[src/rtl/mblight_ram_arbiter_if.sv]
// Avalon-MM link shared by the requester ports and the RAM port of mblight_ram_arbiter.
// Requesters use master/slave; the RAM side uses mem_master/mem_slave.
interface mblight_ram_arbiter_if #(
    parameter int unsigned ADDR_W = 13,
    parameter int unsigned DATA_W = 32
) ();
    logic [ADDR_W-1:0]   address;
    logic [DATA_W/8-1:0] byteenable;
    logic                read;
    logic                write;
    logic [DATA_W-1:0]   writedata;
    logic                chipselect;
    logic                waitrequest;
    logic [DATA_W-1:0]   readdata;
    logic                readdatavalid;

    modport master (
        output address, byteenable, read, write, writedata,
        input  waitrequest, readdata, readdatavalid
    );

    modport slave (
        input  address, byteenable, read, write, writedata,
        output waitrequest, readdata, readdatavalid
    );

    modport mem_master (
        output address, byteenable, chipselect, write, writedata,
        input  readdata
    );

    modport mem_slave (
        input  address, byteenable, chipselect, write, writedata,
        output readdata
    );
endinterface

[src/rtl/mblight_ram_arbiter.sv]
// Two-master arbiter in front of a 1-cycle-latency single-port RAM, with starvation guard.
// Define MBLIGHT_RAM_ARB_ROUND_ROBIN_EN for round-robin; otherwise m0 has fixed priority.
module mblight_ram_arbiter #(
    parameter int unsigned ADDR_W       = 13,
    parameter int unsigned DATA_W       = 32,
    parameter int unsigned STARVE_LIMIT = 4
) (
    input  logic                  clk,
    input  logic                  reset_n,
    mblight_ram_arbiter_if.slave      m0,
    mblight_ram_arbiter_if.slave      m1,
    mblight_ram_arbiter_if.mem_master mem
);
    localparam logic [3:0] LIMIT = 4'(STARVE_LIMIT);

    logic       w_req0, w_req1;
    logic       w_gnt0, w_gnt1;
    logic       w_rd_gnt;
    logic [3:0] w_starve0_nxt, w_starve1_nxt;
    logic [3:0] r_starve0, r_starve1;
    logic       r_rd_pend, r_rd_owner;
`ifdef MBLIGHT_RAM_ARB_ROUND_ROBIN_EN
    logic       r_last;
`endif

    assign w_req0 = m0.read | m0.write;
    assign w_req1 = m1.read | m1.write;

    // Grants are held off while reset is low so the RAM sees no access.
    always_comb begin
        w_gnt0 = 1'b0;
        w_gnt1 = 1'b0;
        if (reset_n) begin
            if (w_req1 && (r_starve1 == LIMIT)) begin
                w_gnt1 = 1'b1;
            end else if (w_req0 && (r_starve0 == LIMIT)) begin
                w_gnt0 = 1'b1;
            end else if (w_req0 && w_req1) begin
`ifdef MBLIGHT_RAM_ARB_ROUND_ROBIN_EN
                w_gnt0 = r_last;
                w_gnt1 = ~r_last;
`else
                w_gnt0 = 1'b1;
`endif
            end else begin
                w_gnt0 = w_req0;
                w_gnt1 = w_req1;
            end
        end
    end

    function automatic logic [3:0] starve_next(input logic [3:0] cnt, input logic req,
                                               input logic gnt);
        if (!req || gnt) begin
            return 4'd0;
        end else if (cnt < LIMIT) begin
            return cnt + 4'd1;
        end
        return cnt;
    endfunction

    assign w_starve0_nxt = starve_next(r_starve0, w_req0, w_gnt0);
    assign w_starve1_nxt = starve_next(r_starve1, w_req1, w_gnt1);

    // A read+write request is a write; only pure reads return data.
    assign w_rd_gnt = (w_gnt0 & m0.read & ~m0.write) | (w_gnt1 & m1.read & ~m1.write);

    always_ff @(posedge clk or negedge reset_n) begin
        if (!reset_n) begin
            r_starve0  <= 4'd0;
            r_starve1  <= 4'd0;
            r_rd_pend  <= 1'b0;
            r_rd_owner <= 1'b0;
`ifdef MBLIGHT_RAM_ARB_ROUND_ROBIN_EN
            r_last     <= 1'b0;
`endif
        end else begin
            r_starve0  <= w_starve0_nxt;
            r_starve1  <= w_starve1_nxt;
            r_rd_pend  <= w_rd_gnt;
            r_rd_owner <= w_gnt1;
`ifdef MBLIGHT_RAM_ARB_ROUND_ROBIN_EN
            if (w_gnt0 || w_gnt1) begin
                r_last <= w_gnt1;
            end
`endif
        end
    end

    assign m0.waitrequest   = w_req0 & ~w_gnt0;
    assign m1.waitrequest   = w_req1 & ~w_gnt1;
    assign m0.readdata      = mem.readdata;
    assign m1.readdata      = mem.readdata;
    assign m0.readdatavalid = r_rd_pend & ~r_rd_owner;
    assign m1.readdatavalid = r_rd_pend & r_rd_owner;

    assign mem.address    = w_gnt1 ? m1.address    : m0.address;
    assign mem.byteenable = w_gnt1 ? m1.byteenable : m0.byteenable;
    assign mem.writedata  = w_gnt1 ? m1.writedata  : m0.writedata;
    assign mem.chipselect = w_gnt0 | w_gnt1;
    assign mem.write      = (w_gnt0 & m0.write) | (w_gnt1 & m1.write);

endmodule

[src/flat_wrapper.sv]
// flat-port wrapper written by rule: the top's interface ports become plain ports
module mblight_ram_arbiter_flat 
#(
    parameter int unsigned ADDR_W       = 13,
    parameter int unsigned DATA_W       = 32,
    parameter int unsigned STARVE_LIMIT = 4
)
  (clk, reset_n, m0_address, m0_byteenable, m0_read, m0_write, m0_writedata, m0_waitrequest, m0_readdata, m0_readdatavalid, m1_address, m1_byteenable, m1_read, m1_write, m1_writedata, m1_waitrequest, m1_readdata, m1_readdatavalid, mem_address, mem_byteenable, mem_chipselect, mem_write, mem_writedata, mem_readdata);
  mblight_ram_arbiter_if #(.ADDR_W(ADDR_W), .DATA_W(DATA_W)) m0_i ();
  mblight_ram_arbiter_if #(.ADDR_W(ADDR_W), .DATA_W(DATA_W)) m1_i ();
  mblight_ram_arbiter_if #(.ADDR_W(ADDR_W), .DATA_W(DATA_W)) mem_i ();
  input  logic clk;
  input  logic reset_n;
  input wire logic [$bits(m0_i.address)-1:0] m0_address;
  input wire logic [$bits(m0_i.byteenable)-1:0] m0_byteenable;
  input wire logic [$bits(m0_i.read)-1:0] m0_read;
  input wire logic [$bits(m0_i.write)-1:0] m0_write;
  input wire logic [$bits(m0_i.writedata)-1:0] m0_writedata;
  output wire logic [$bits(m0_i.waitrequest)-1:0] m0_waitrequest;
  output wire logic [$bits(m0_i.readdata)-1:0] m0_readdata;
  output wire logic [$bits(m0_i.readdatavalid)-1:0] m0_readdatavalid;
  input wire logic [$bits(m1_i.address)-1:0] m1_address;
  input wire logic [$bits(m1_i.byteenable)-1:0] m1_byteenable;
  input wire logic [$bits(m1_i.read)-1:0] m1_read;
  input wire logic [$bits(m1_i.write)-1:0] m1_write;
  input wire logic [$bits(m1_i.writedata)-1:0] m1_writedata;
  output wire logic [$bits(m1_i.waitrequest)-1:0] m1_waitrequest;
  output wire logic [$bits(m1_i.readdata)-1:0] m1_readdata;
  output wire logic [$bits(m1_i.readdatavalid)-1:0] m1_readdatavalid;
  output wire logic [$bits(mem_i.address)-1:0] mem_address;
  output wire logic [$bits(mem_i.byteenable)-1:0] mem_byteenable;
  output wire logic [$bits(mem_i.chipselect)-1:0] mem_chipselect;
  output wire logic [$bits(mem_i.write)-1:0] mem_write;
  output wire logic [$bits(mem_i.writedata)-1:0] mem_writedata;
  input wire logic [$bits(mem_i.readdata)-1:0] mem_readdata;
  assign m0_i.address = m0_address;
  assign m0_i.byteenable = m0_byteenable;
  assign m0_i.read = m0_read;
  assign m0_i.write = m0_write;
  assign m0_i.writedata = m0_writedata;
  assign m0_waitrequest = m0_i.waitrequest;
  assign m0_readdata = m0_i.readdata;
  assign m0_readdatavalid = m0_i.readdatavalid;
  assign m1_i.address = m1_address;
  assign m1_i.byteenable = m1_byteenable;
  assign m1_i.read = m1_read;
  assign m1_i.write = m1_write;
  assign m1_i.writedata = m1_writedata;
  assign m1_waitrequest = m1_i.waitrequest;
  assign m1_readdata = m1_i.readdata;
  assign m1_readdatavalid = m1_i.readdatavalid;
  assign mem_address = mem_i.address;
  assign mem_byteenable = mem_i.byteenable;
  assign mem_chipselect = mem_i.chipselect;
  assign mem_write = mem_i.write;
  assign mem_writedata = mem_i.writedata;
  assign mem_i.readdata = mem_readdata;
  mblight_ram_arbiter #(.ADDR_W(ADDR_W), .DATA_W(DATA_W), .STARVE_LIMIT(STARVE_LIMIT)) u_core (.clk(clk), .reset_n(reset_n), .m0(m0_i), .m1(m1_i), .mem(mem_i));
endmodule
[config.mk]
export PLATFORM = ihp-sg13g2
export DESIGN_NAME = mblight_ram_arbiter_flat
export DESIGN_NICKNAME = d
export VERILOG_FILES = /design/src/rtl/mblight_ram_arbiter_if.sv /design/src/rtl/mblight_ram_arbiter.sv /design/src/flat_wrapper.sv
export SDC_FILE = /design/constraint.sdc
export NUM_CORES = 1
export LEC_CHECK = 0
export BUFFER_PORTS_ARGS = -buffer_cell sg13g2_buf_2
export CAP_MARGIN = 40
export CORE_ASPECT_RATIO = 1.25
export CORE_UTILIZATION = 26
export CTS_CLUSTER_DIAMETER = 50
export CTS_CLUSTER_SIZE = 6
export DETAILED_ROUTE_END_ITERATION = 6
export GPL_TIMING_DRIVEN = 0
export PLACE_DENSITY = 0.78
export SLEW_MARGIN = 20
export SYNTH_ARGS = -nofsm -noshare
export SYNTH_HDL_FRONTEND = slang
export SYNTH_SLANG_ARGS = --single-unit
[constraint.sdc]
create_clock -name clk -period 1.08 [get_ports clk]
set_input_delay 0.216 -clock clk [delete_from_list [all_inputs] [get_ports clk]]
set_output_delay 0.216 -clock clk [all_outputs]
set_load 0.03 [all_outputs]
Word-level counts from Yosys, hierarchy flattened
Index checks and enable logic that the tools add are counted.

storage, ports and cells
  output and inout bits = 119
  bits of input ports = 136
  flip-flop bits (word level) = 10

cells by class
  muxes and demuxes = 19
  reduce and logical (&&, ||, !) cells = 7
  $lt $le $gt $ge = 2
  bitwise operators = 20
  add/sub/neg operators = 2
  equality and inequality tests = 2

operator list
  kind                                                                           count
  32-bit two-way mux                                                             1
  4-bit two-way mux                                                              5
  13-bit two-way mux                                                             1
  1-bit two-way mux                                                              12
  1-bit AND                                                                      10
  4-bit by 1-bit adder with 4-bit output (second input constant)                 2
  4-bit by 3-bit == test with 1-bit output (second input constant)               2
  4-bit by 3-bit less-than comparator with 1-bit output (second input constant)  2
  1-bit NOT                                                                      5
  1-bit OR                                                                       5
  1-bit logical AND                                                              3
  1-bit zero test                                                                2
  1-bit logical OR                                                               2

Longest topological paths before layout
Gate-level depths: netlist of the first run.

  word-level depth = 9
  depth in mapped cells = 6
  gate-level depth less buffers = 4

Least setup slack after synthesis of the first run
OpenSTA, ideal clock, no wires.

  kind = register -> output
  start = register u_core.r_starve1[0]
  end = output port mem_address[0]
  required time = 0.864 ns
  path buffers = 2
  stages on the path, launching flop included = 7
  arrival = 0.990 ns
  slack = -0.126 ns
  path through = dfrbpq_1 > or2_2 > o21ai_1 > and3_1 > buf_8 > buf_8 > mux2_1

on the way
  cells in the longest elaborated chain, start to end = 5

RTL lines
  what                                      line                       text
  from (decl)                               mblight_ram_arbiter.sv:20  logic [3:0] r_starve0, r_starve1;
  from (signal assigned)                    mblight_ram_arbiter.sv:79  r_starve1 <= w_starve1_nxt;
  4-bit by 3-bit == test with 1-bit output  mblight_ram_arbiter.sv:34  if (w_req1 && (r_starve1 == LIMIT)) begin
  1-bit logical AND                         mblight_ram_arbiter.sv:34
  1-bit two-way mux                         mblight_ram_arbiter.sv:34
  1-bit two-way mux                         mblight_ram_arbiter.sv:33  if (reset_n) begin
  13-bit two-way mux                        mblight_ram_arbiter.sv:97  assign mem.address = w_gnt1 ? m1.address : m0.address;
  to (decl)                                 flat_wrapper.sv:30         output wire logic [$bits(mem_i.address)-1:0] mem_address;

Every way passes these cells.

Worst setup path after layout of the first run
  start = register u_core.r_starve1[3]
  end = output port mem_address[9]

Same word-level chain as after synthesis.

==> impl_metrics.csv, run 1 <==
group,metric,value,unit
run_status,outcome,"complete, but fails checks",
run_status,violations,"setup timing",
floorplan,die_w,117,um
power,combPwrFrac,74.7,%
timing,slew_headroom,93.3,%
clock_network,numCtsBuffers,3,
clock_network,htree_levels,1,
timing,drv_fanout,0,
floorplan,die_y,137,um
power,clockPowerShare,7.2,%
clock_network,cts_buffer_depth,2,
critical_path,crit_arrival,1.34,ns
drt,final_antenna_net_count,0,
drt,drt-total-wl,12100,um
power,switching_power,0.813,mW
clock_network,cts_tree,"built",
grt,antenna_found_initial,0,
critical_path,start_kind,"flop",
floorplan,initial_utilization,27.1,%
synth,synth_comb_area_leader,"multiplexers",
timing,setup_viol,52,
synth,ys_ff_latch,6,
floorplan,rows,26,
power,ir_drop,3.08,mV
grt,grt_pass1_vias,1882,
clock_network,worstSkewPairLatency,0.16,ns
drt,wl_per_cell,29.7,um
synth,yosys.area.top_type,"mux2_1",
synth,yosysWarnings,1,
grt,grt_pass1_wl,16600,um
grt,grt_max_degree,9,
drt,via_per_inst,4.41,
synth,yosys.area_share.simple,9.74,%
floorplan,nWellTaps,0,
place,gp_congestion,0.652,
finish,drive_gt1_share,72.8,%
power,switching_share,35.4,%
timing,timing.fmax,0.642,GHz
timing,hold_violations,0,
clock_network,cts.clk_slew.worst_paths,0.03,ns
clock_network,cts_sinks,6,
power,power.internal,1.48,mW
finish,seq_area,301,um^2
drt,drcViolationCount,0,
timing,slew_violations,0,
place,port_buffers,222,
clock_network,cts_hold_buf,0,
grt,grt-ovfl-total,0,
synth,syn_nets,299,
finish,multiInputGateArea,1320,um^2
synth,synth_area,2160,um^2
power,power.density,432,nW/um^2
drt,drt-initial-drc-count,129,
floorplan,die_area,16000,um^2
timing,grt_setup_unrepaired,"true",
timing,post-route-min-period,1.56,ns
synth,synth_compound_area_share,3.53,%
timing,worst_slack,-0.479,ns
critical_path,criticalPathCategory,"flop to output port",
synth,synth-xor-area-share,1.34,%
finish,syn_to_final_growth,146,%
synth,netlist-cell-type-count,21,
critical_path,cp_max_fo,8,
synth,synth_area_leaders,"mux2_1, buf_1, dfrbpq_1, mux2_2, buf_8",
worst_hold_path,hp-class,"input pin to flop",
timing,worst_slew_pin_slew,0.168,ns
job,cap_violations,0,
synth,synth_cells,163,
finish,final_area,5320,um^2
synth,synth_top_area_share,34.4,%
clock_network,cts-root-buf,"buf_4",
finish,n_fill_cell,390,
drt,vias,1799,
place,detailed_place.area,4410,um^2
timing,period_share,144,%
timing,clock_skew,0.00188,ns
grt,grt_usage,9.74,%
synth,synthMuxAreaShare,42.7,%
finish,num-nets-final,545,
synth,yosysSeqAreaShare,13.6,%
drt,firstDrtPassIters,4,
synth,synthFlopType,"dfrbpq_1",
power,p_total,2.30,mW
power,power.leakage,238,nW
critical_path,end_kind,"output port",
power,p_seq_share,18.1,%
floorplan,ioPinCount,255,
synth,syn_avg_cell_area,13.3,um^2
floorplan,coreArea,7970,um^2
finish,diodes,0,
critical_path,critical_path_required,0.86,ns
place,post-dp-hpwl,10200,um
## critical path: stages, from the launching register on
cell      delay (ns)
dfrbpq_2        0.19
nand2b_1        0.12
o21ai_1         0.16
and3_1          0.17
buf_8           0.11
buf_16          0.08
buf_16          0.07
mux2_2          0.19
buf_8           0.09
## layout make-up
cell class	instances	share of cell area [%]
clock buffers	4	0.955
flip-flops and latches	6	5.66
repair buffers	241	54.6
multi-input cells	83	24.9
inverters	4	0.444
plain buffers	70	13.4
## Yosys cell counts, types with 2 or more instances
cell,n
nand2_1,3
dfrbpq_1,6
nor2_1,7
and3_1,2
mux2_2,9
mux2_1,41
a21oi_1,4
nand2b_1,3
inv_1,4
or2_2,2
buf_1,64
o21ai_1,3
buf_8,6
or2_1,2
## state kept, by name, summed over array words and instances, names as in the netlist
name               cells
u_core.r_starve1       4
u_core.r_rd_pend       1
u_core.r_rd_owner      1
## layer usage
metal	global-route usage, %	wire (um)
Metal4	0	259
Metal5	0	0
Metal2	28.5	7510
Metal3	12.5	4370
## path summary, 6_finish.rpt
check / start / to / slack (ns) / cells past startpoint
hold / removal: m0_write / u_core.r_rd_pend$_DFF_PN0_ / 0.30 / 3
setup / recovery: u_core.r_starve1[3]$_DFFE_PN0P_ / mem_address[9] / -0.48 / 8
max in group asynchronous: reset_n / u_core.r_starve1[0]$_DFFE_PN0P_ / 0.64 / 2
setup reg to reg: u_core.r_starve1[1]$_DFFE_PN0P_ / u_core.r_rd_pend$_DFF_PN0_ / 0.09 / 8
min in group asynchronous: reset_n / u_core.r_starve1[3]$_DFFE_PN0P_ / 0.35 / 2
hold reg to reg: u_core.r_starve1[2]$_DFFE_PN0P_ / u_core.r_starve1[2]$_DFFE_PN0P_ / 0.32 / 2
## per-stage QoR
step                      setup TNS, ns  setup slack (ns)  hold WS (ns)  std cells  utilization, %
after floorplan                   -4.81           -0.0984         0.264        163               -
after global placement           -12.54            -0.267         0.288        385            54.7
after detailed placement         -22.22            -0.516         0.294        392            55.3
after CTS                        -21.11            -0.445         0.289        403            65.3
after global routing             -27.52            -0.573         0.310        408            66.7
final                            -22.65            -0.479         0.302        408            66.7
## power groups by stage
| stage | Sequential [mW] | Clock, mW | Combinational (mW) |
|---|---|---|---|
| detailed placement | 0.419 | 0 | 1.29 |
| finish | 0.415 | 0.165 | 1.72 |
| global route | 0.418 | 0.180 | 1.80 |
| CTS | 0.409 | 0.167 | 1.66 |
| global placement | 0.418 | 0 | 1.25 |
| floorplan | 0.411 | 0 | 0.850 |
## what timing repair did
| action | in CTS | in global routing |
|---|---|---|
| pin swaps | 6 | 4 |
| resized for setup | 100 | 7 |
| setup endpoints to repair | 52 | 52 |
| setup buffers | 7 | 5 |
## layout by cell type, fill, tap and decap left out
cell | synthesis | final
xnor2_1 | 1 | 1
and3_1 | 2 | 2
a21o_1 | 1 | 1
inv_2 | 0 | 1
nand3b_1 | 1 | 1
buf_16 | 0 | 10
nor2_2 | 0 | 2
buf_1 | 64 | 77
mux2_2 | 9 | 49
or2_2 | 2 | 2
a21oi_1 | 4 | 3
xor2_1 | 1 | 1
nor2_1 | 7 | 5
nor2b_1 | 1 | 1
and2_1 | 1 | 1
buf_4 | 0 | 28
inv_1 | 4 | 3
dfrbpq_2 | 0 | 4
buf_2 | 0 | 170
nand2_1 | 3 | 3
dfrbpq_1 | 6 | 2
or2_1 | 2 | 2
and4_1 | 1 | 1
buf_8 | 6 | 30
a21oi_2 | 0 | 1
nand2b_1 | 3 | 3
mux2_1 | 41 | 1
o21ai_1 | 3 | 3
## cells by family (layout without fill, tap and decap cells)
logic type	Yosys count	count (layout)
buffers and inverters	74	319
multiplexers	50	50
AND/OR/NAND/NOR	23	23
AO/OA/AOI/OAI	8	8
flip-flops	6	6
XOR/XNOR	2	2
Power figures use the tool's default switching activity.
==> run 2, diff against run 1 <==
--- a/config.mk
+++ b/config.mk
@@ -5,15 +5,16 @@
 export SDC_FILE = /design/constraint.sdc
 export NUM_CORES = 1
 export LEC_CHECK = 0
+export ABC_AREA = 1
 export BUFFER_PORTS_ARGS = -buffer_cell sg13g2_buf_2
 export CAP_MARGIN = 40
 export CORE_ASPECT_RATIO = 1.25
-export CORE_UTILIZATION = 26
+export CORE_UTILIZATION = 32
 export CTS_CLUSTER_DIAMETER = 50
 export CTS_CLUSTER_SIZE = 6
 export DETAILED_ROUTE_END_ITERATION = 6
 export GPL_TIMING_DRIVEN = 0
-export PLACE_DENSITY = 0.78
+export PLACE_DENSITY = 0.8
 export SLEW_MARGIN = 20
 export SYNTH_ARGS = -nofsm -noshare
 export SYNTH_HDL_FRONTEND = slang
==> impl_metrics.csv, run 2 <==
group,metric,value,unit
grt,grt_usage,9.36,%
timing,setup_viol,54,
floorplan,nWellTaps,0,
grt,antenna_found_initial,0,
timing,drv_fanout,0,
finish,registers.top_by_ff_count,"u_core.r_starve1",
critical_path,worstSetupEndpoint,"mem_writedata[18]",
place,post-dp-hpwl,11100,um
grt,grt_pass1_vias,2506,
floorplan,ioPinCount,255,
synth,synth_common_cells,"nand2_2, buf_1, nand3_1, nand2_1",
timing,fin_tns_setup,-13.63,ns
finish,drive_gt1_share,71.1,%
clock_network,numCtsBuffers,3,
synth,yosysSeqAreaShare,9.78,%
synth,syn_avg_cell_area,11.0,um^2
critical_path,path_common_cell,"nand2_2",
clock_network,cts_tree,"built",
synth,synthFlopType,"dfrbpq_1",
grt,grt-ovfl-total,0,
critical_path,r2r_end,"u_core.r_rd_owner$_DFF_PN0_",
timing,hold_violations,0,
place,gp_congestion,0.624,
finish,mostFrequentLayoutCells,"buf_2, nand2_2, buf_1",
synth,yosys.area.top_type,"nand2_2",
timing,worst_slack,-0.286,ns
power,power.leakage,266,nW
critical_path,cp_max_fo,8,
timing,slew_violations,0,
drt,drt-initial-drc-count,113,
clock_network,htree_levels,1,
timing,post-route-min-period,1.37,ns
critical_path,cpMaxStageDelayCell,"dfrbpq_2",
floorplan,die_area,17400,um^2
synth,ys_ff_latch,6,
finish,syn_to_final_growth,99.1,%
job,cap_violations,0,
timing,timing.fmax,0.732,GHz
floorplan,rows,28,
finish,diodes,0,
synth,synthMuxAreaShare,0,%
critical_path,r2r-start,"u_core.r_starve1[3]$_DFFE_PN0P_",
drt,drcViolationCount,0,
synth,synth_cells,274,
timing,grt_setup_unrepaired,"true",
place,post-place-cells,511,
timing,period_share,126,%
clock_network,cts_sinks,6,
critical_path,end_kind,"output port",
clock_network,cts-root-buf,"buf_4",
place,detailed_place.area,5130,um^2
finish,final_cells,529,
synth,synth_top_area_share,36.6,%
floorplan,coreArea,9140,um^2
synth,synth-xor-area-share,0.966,%
timing,slew_headroom,94.2,%
synth,yosys.area_share.simple,59.4,%
floorplan,initial_utilization,32.9,%
power,ir_drop,9.70,mV
synth,netlist-cell-type-count,19,
timing,worst_slew_pin_slew,0.145,ns
drt,vias,2378,
grt,grt_max_degree,9,
run_status,violations,"setup timing",
place,port_buffers,222,
place,dpl_worst_slack,-0.431,ns
finish,n_fill_cell,491,
finish,largest_reg_flops,4,
clock_network,cts_buffer_depth,2,
critical_path,ff2ff_path_depth,12,
power,power.density,443,nW/um^2
synth,synth_compound_area_share,0.302,%
finish,largestRegisters,"u_core.r_starve1 (4), u_core.r_rd_owner (1), u_core.r_rd_pend (1)",
drt,firstDrtPassIters,4,
drt,final_antenna_net_count,0,
synth,syn_nets,410,
run_status,outcome,"complete, but fails checks",
critical_path,crit_chain,"inv_4, nand2_2, nor2_2, nand2_2, nand2_2, nand2_2, buf_16, buf_16, buf_16, nand2_2, nand2_2, buf_8",
critical_path,r2r_setup_slack,-0.01,ns
timing,clock_skew,0.00124,ns
synth,synth_comb_area_leader,"simple AND/OR/NAND/NOR gates",
drt,drt-total-wl,13000,um
synth,synth_area,3010,um^2
clock_network,worstSkewPairLatency,0.16,ns
critical_path,cpPeakStageDelay,0.19,ns
critical_path,criticalPathCategory,"flop to output port",
finish,seq_area,299,um^2
critical_path,start_kind,"flop",
critical_path,crit_arrival,1.15,ns
worst_hold_path,hp-class,"input pin to async pin",
finish,final_area,5990,um^2
synth,yosysWarnings,1,
drt,wl_per_cell,24.5,um
clock_network,cts.clk_slew.worst_paths,0.03,ns
drt,via_per_inst,4.50,
floorplan,die_w,122,um
synth,synth_area_leaders,"nand2_2, buf_1, nand3_1, dfrbpq_1, buf_16",
grt,grt_pass1_wl,18100,um
critical_path,startpoint,"u_core.r_starve1[3]$_DFFE_PN0P_",
finish,multiInputGateArea,1830,um^2
critical_path,critical_path_required,0.86,ns
finish,num-nets-final,667,
synth,yosysMostFrequentCell,"nand2_2",
floorplan,die_y,143,um
finish,final_common_cell,"buf_2",
[run 2: how the worst min path moves through the flow]
stage | startpoint | endpoint | slack (ns) | depth (start not counted)
final | reset_n | u_core.r_starve1[3]$_DFFE_PN0P_ | 0.29 | 1
after floorplan | reset_n | u_core.r_rd_owner$_DFF_PN0_ | 0.31 | 0
after global placement | u_core.r_starve1[3]$_DFFE_PN0P_ | u_core.r_starve1[3]$_DFFE_PN0P_ | 0.32 | 1
after global routing | reset_n | u_core.r_starve1[2]$_DFFE_PN0P_ | 0.29 | 1
after CTS | reset_n | u_core.r_starve1[2]$_DFFE_PN0P_ | 0.29 | 1
after detailed placement | u_core.r_starve1[3]$_DFFE_PN0P_ | u_core.r_starve1[3]$_DFFE_PN0P_ | 0.33 | 1
[run 2: kinds of logic after synthesis]
| logic type | Yosys count |
|---|---|
| AND/OR/NAND/NOR | 177 |
| flip-flops | 6 |
| buffers and inverters | 88 |
| AO/OA/AOI/OAI | 1 |
| XOR/XNOR | 2 |
[run 2: critical path, delay by kind of cell (launching register included)]
family,cells,cell delay [ns]
buffers and inverters,5,0.38
DFF,1,0.19
and+or+nand+nor,7,0.41
[run 2: final cells by class]
class / count / area share, %
timing repair buffer: 253 / 49.1
multi-input combinational: 180 / 30.6
buffer: 81 / 13.8
sequential: 6 / 5.00
clock buffer: 3 / 0.727
inverter: 6 / 0.727
[run 2: metrics by stage]
stage                     hold slack (ns)  total power, mW  utilization (%)
final                               0.291             2.65             65.5
after global routing                0.293             2.80             65.5
after CTS                           0.287             2.55             63.1
after detailed placement            0.329             2.12             56.1
after global placement              0.325             2.06             54.9
after floorplan                     0.311             1.54                -
[run 2: metal layers]
layer | wire (um) | global-route usage, %
Metal2 | 7610 | 25.4
Metal3 | 5110 | 13.3
Metal4 | 237 | 0.162
Metal5 | 0 | 0
[run 2: report_power, final]
part / internal (mW) / switching [mW]
Clock: 0.101 / 0.0498
Sequential: 0.393 / 0.0385
Combinational: 1.06 / 1.01
[run 2: what timing repair did]
action	4_1_cts	5_1_grt
gates resized for setup	93	21
setup buffers	8	8
pin swaps	4	2
hold buffers	0	0
endpoints found under the setup margin	54	58
==> run 3, diff against run 2 <==
--- a/config.mk
+++ b/config.mk
@@ -9,6 +9,7 @@
 export BUFFER_PORTS_ARGS = -buffer_cell sg13g2_buf_2
 export CAP_MARGIN = 40
 export CORE_ASPECT_RATIO = 1.25
+export CORE_MARGIN = 20
 export CORE_UTILIZATION = 32
 export CTS_CLUSTER_DIAMETER = 50
 export CTS_CLUSTER_SIZE = 6
==> impl_metrics.csv, run 3 (synthesis results as in run 2) <==
group,metric,value,unit
critical_path,critical_path_required,0.86,ns
power,combPwrFrac,79.2,%
finish,syn_to_final_growth,105,%
critical_path,criticalPathCategory,"flop to output port",
drt,final_antenna_net_count,0,
timing,clock_skew,0.00143,ns
power,power.leakage,244,nW
grt,grt_usage,9.44,%
floorplan,ioPinCount,255,
power,switching_power,1.12,mW
critical_path,ff2ff_path_depth,12,
finish,registers.top_by_ff_count,"u_core.r_starve1",
grt,antenna_found_initial,0,
clock_network,cts_tree,"built",
critical_path,r2r_end,"u_core.r_starve1[1]$_DFFE_PN0P_",
timing,slew_violations,0,
clock_network,cts.clk_slew.worst_paths,0.03,ns
critical_path,path_delay_family,"simple AND/OR/NAND/NOR gates",
clock_network,cts_sinks,6,
power,power.density,451,nW/um^2
timing,fin_tns_setup,-13.41,ns
power,ir_drop,4.90,mV
finish,mostFrequentLayoutCells,"buf_2, nand2_2, buf_1",
drt,highest_layer,"Metal4",
timing,slew_headroom,93.8,%
power,switching_share,40.5,%
clock_network,worstSkewPairLatency,0.16,ns
floorplan,initial_utilization,34.1,%
power,p_seq_share,15.4,%
critical_path,r2r-start,"u_core.r_starve1[3]$_DFFE_PN0P_",
grt,grt_pass1_vias,2341,
timing,grt_setup_unrepaired,"true",
finish,drive_gt1_share,71.1,%
critical_path,crit_chain,"inv_4, nand2_2, nor2_2, nand2_2, nand2_2, nand2_2, buf_16, buf_16, buf_8, nand2_2, nand2_2, buf_8",
drt,drt-total-wl,14100,um
clock_network,cts-root-buf,"buf_4",
drt,wl_metal4,231,um
critical_path,cp_num_buf_inv,5,
place,post-dp-hpwl,12100,um
critical_path,crit_arrival,1.15,ns
critical_path,cp_max_fo,7,
critical_path,path_common_cell,"nand2_2",
drt,wl_per_cell,26.6,um
floorplan,nWellTaps,0,
floorplan,die_y,148,um
timing,worst_slack,-0.282,ns
critical_path,r2r_setup_slack,0,ns
floorplan,die_area,18800,um^2
drt,wl_metal3,5360,um
timing,timing.fmax,0.734,GHz
finish,largest_reg_flops,4,
critical_path,cpMaxStageDelayCell,"dfrbpq_2",
drt,drt-initial-drc-count,158,
drt,drcViolationCount,0,
place,port_buffers,222,
clock_network,cts_buffer_depth,2,
clock_network,cts_hold_buf,0,
drt,vias,2362,
drt,via_per_inst,4.46,
worst_hold_path,min_to,"u_core.r_rd_pend$_DFF_PN0_",
power,p_total,2.78,mW
critical_path,end_kind,"output port",
worst_hold_path,min_from,"m0_write",
timing,post-route-min-period,1.36,ns
clock_network,numCtsBuffers,3,
power,clockPowerShare,5.3,%
floorplan,coreArea,8820,um^2
clock_network,htree_levels,1,
power,power.internal,1.65,mW
timing,worst_slew_pin_slew,0.155,ns
place,post-place-cells,511,
finish,final_area,6150,um^2
timing,period_share,126,%
finish,final_cells,530,
floorplan,rows,27,
run_status,violations,"setup timing",
run_status,outcome,"complete, but fails checks",
critical_path,start_kind,"flop",
place,dpl_worst_slack,-0.429,ns
grt,grt-ovfl-total,0,
floorplan,die_w,127,um
place,detailed_place.area,5130,um^2
finish,num-nets-final,668,
grt,grt_max_degree,9,
timing,drv_fanout,0,
worst_hold_path,hp-class,"input pin to flop",
finish,largestRegisters,"u_core.r_starve1 (4), u_core.r_rd_owner (1), u_core.r_rd_pend (1)",
finish,final_common_cell,"buf_2",
timing,setup_viol,54,
drt,firstDrtPassIters,4,
grt,grt_pass1_wl,19000,um
worst_hold_path,whs_path_depth,4,
critical_path,cpPeakStageDelay,0.20,ns
place,gp_congestion,0.645,
finish,diodes,0,
timing,hold_violations,0,
job,cap_violations,0,
drt,wl_metal2,8510,um
## run 3: worst max-delay path by stage
stage | depth (start not counted) | to | from | slack [ns]
final | 12 | mem_writedata[11] | u_core.r_starve1[3]$_DFFE_PN0P_ | -0.28
after global routing | 10 | mem_writedata[16] | u_core.r_starve1[3]$_DFFE_PN0P_ | -0.36
after CTS | 12 | mem_address[7] | u_core.r_starve1[3]$_DFFE_PN0P_ | -0.30
after detailed placement | 13 | mem_address[1] | m1_write | -0.43
after global placement | 6 | mem_address[7] | reset_n | -0.23
after floorplan | 9 | mem_chipselect | m1_write | 0.003
## run 3: worst register-to-register path, stage delays in order (launching register included)
cell	delay (ns)
dfrbpq_2	0.20
inv_4	0.03
nand2_2	0.03
nor2_2	0.03
nand2_2	0.04
nand2_2	0.12
nand2_2	0.08
buf_16	0.10
buf_2	0.08
buf_8	0.07
nand2_2	0.07
buf_8	0.10
nor2b_2	0.04
## run 3: stage by stage
stage,hold WS [ns],utilization [%]
finish,0.279,69.8
CTS,0.278,66.9
global route,0.291,69.8
floorplan,0.311,-
global placement,0.325,56.9
detailed placement,0.335,58.2
## run 3: power groups by stage
| stage | logic, mW | registers (mW) | clock network, mW |
|---|---|---|---|
| final | 2.20 | 0.428 | 0.148 |
| after global routing | 2.32 | 0.435 | 0.159 |
| after CTS | 2.05 | 0.429 | 0.151 |
| after detailed placement | 1.70 | 0.420 | 0 |
| after global placement | 1.64 | 0.419 | 0 |
| after floorplan | 1.12 | 0.413 | 0 |
## run 3: metal layers
layer,vias to the layer above,global-route usage [%]
Metal1,1311,-
Metal2,1016,27.0
Metal3,35,12.6
Metal4,0,0
Metal5,-,0
## run 3: layout make-up
type / instances / area (um^2)
clock buffers: 3 / 43.5
repair buffers: 256 / 3120
plain buffers: 79 / 809
fillers: 439 / 2660
multi-input cells: 180 / 1840
flip-flops and latches: 6 / 299
inverters: 6 / 43.5
## run 3: what timing repair did
| item | CTS | global route |
|---|---|---|
| setup buffers | 13 | 8 |
| endpoints found under the hold margin | 0 | 0 |
| gates resized for setup | 109 | 29 |
| pin swaps | 8 | 7 |
| endpoints found under the setup margin | 54 | 58 |
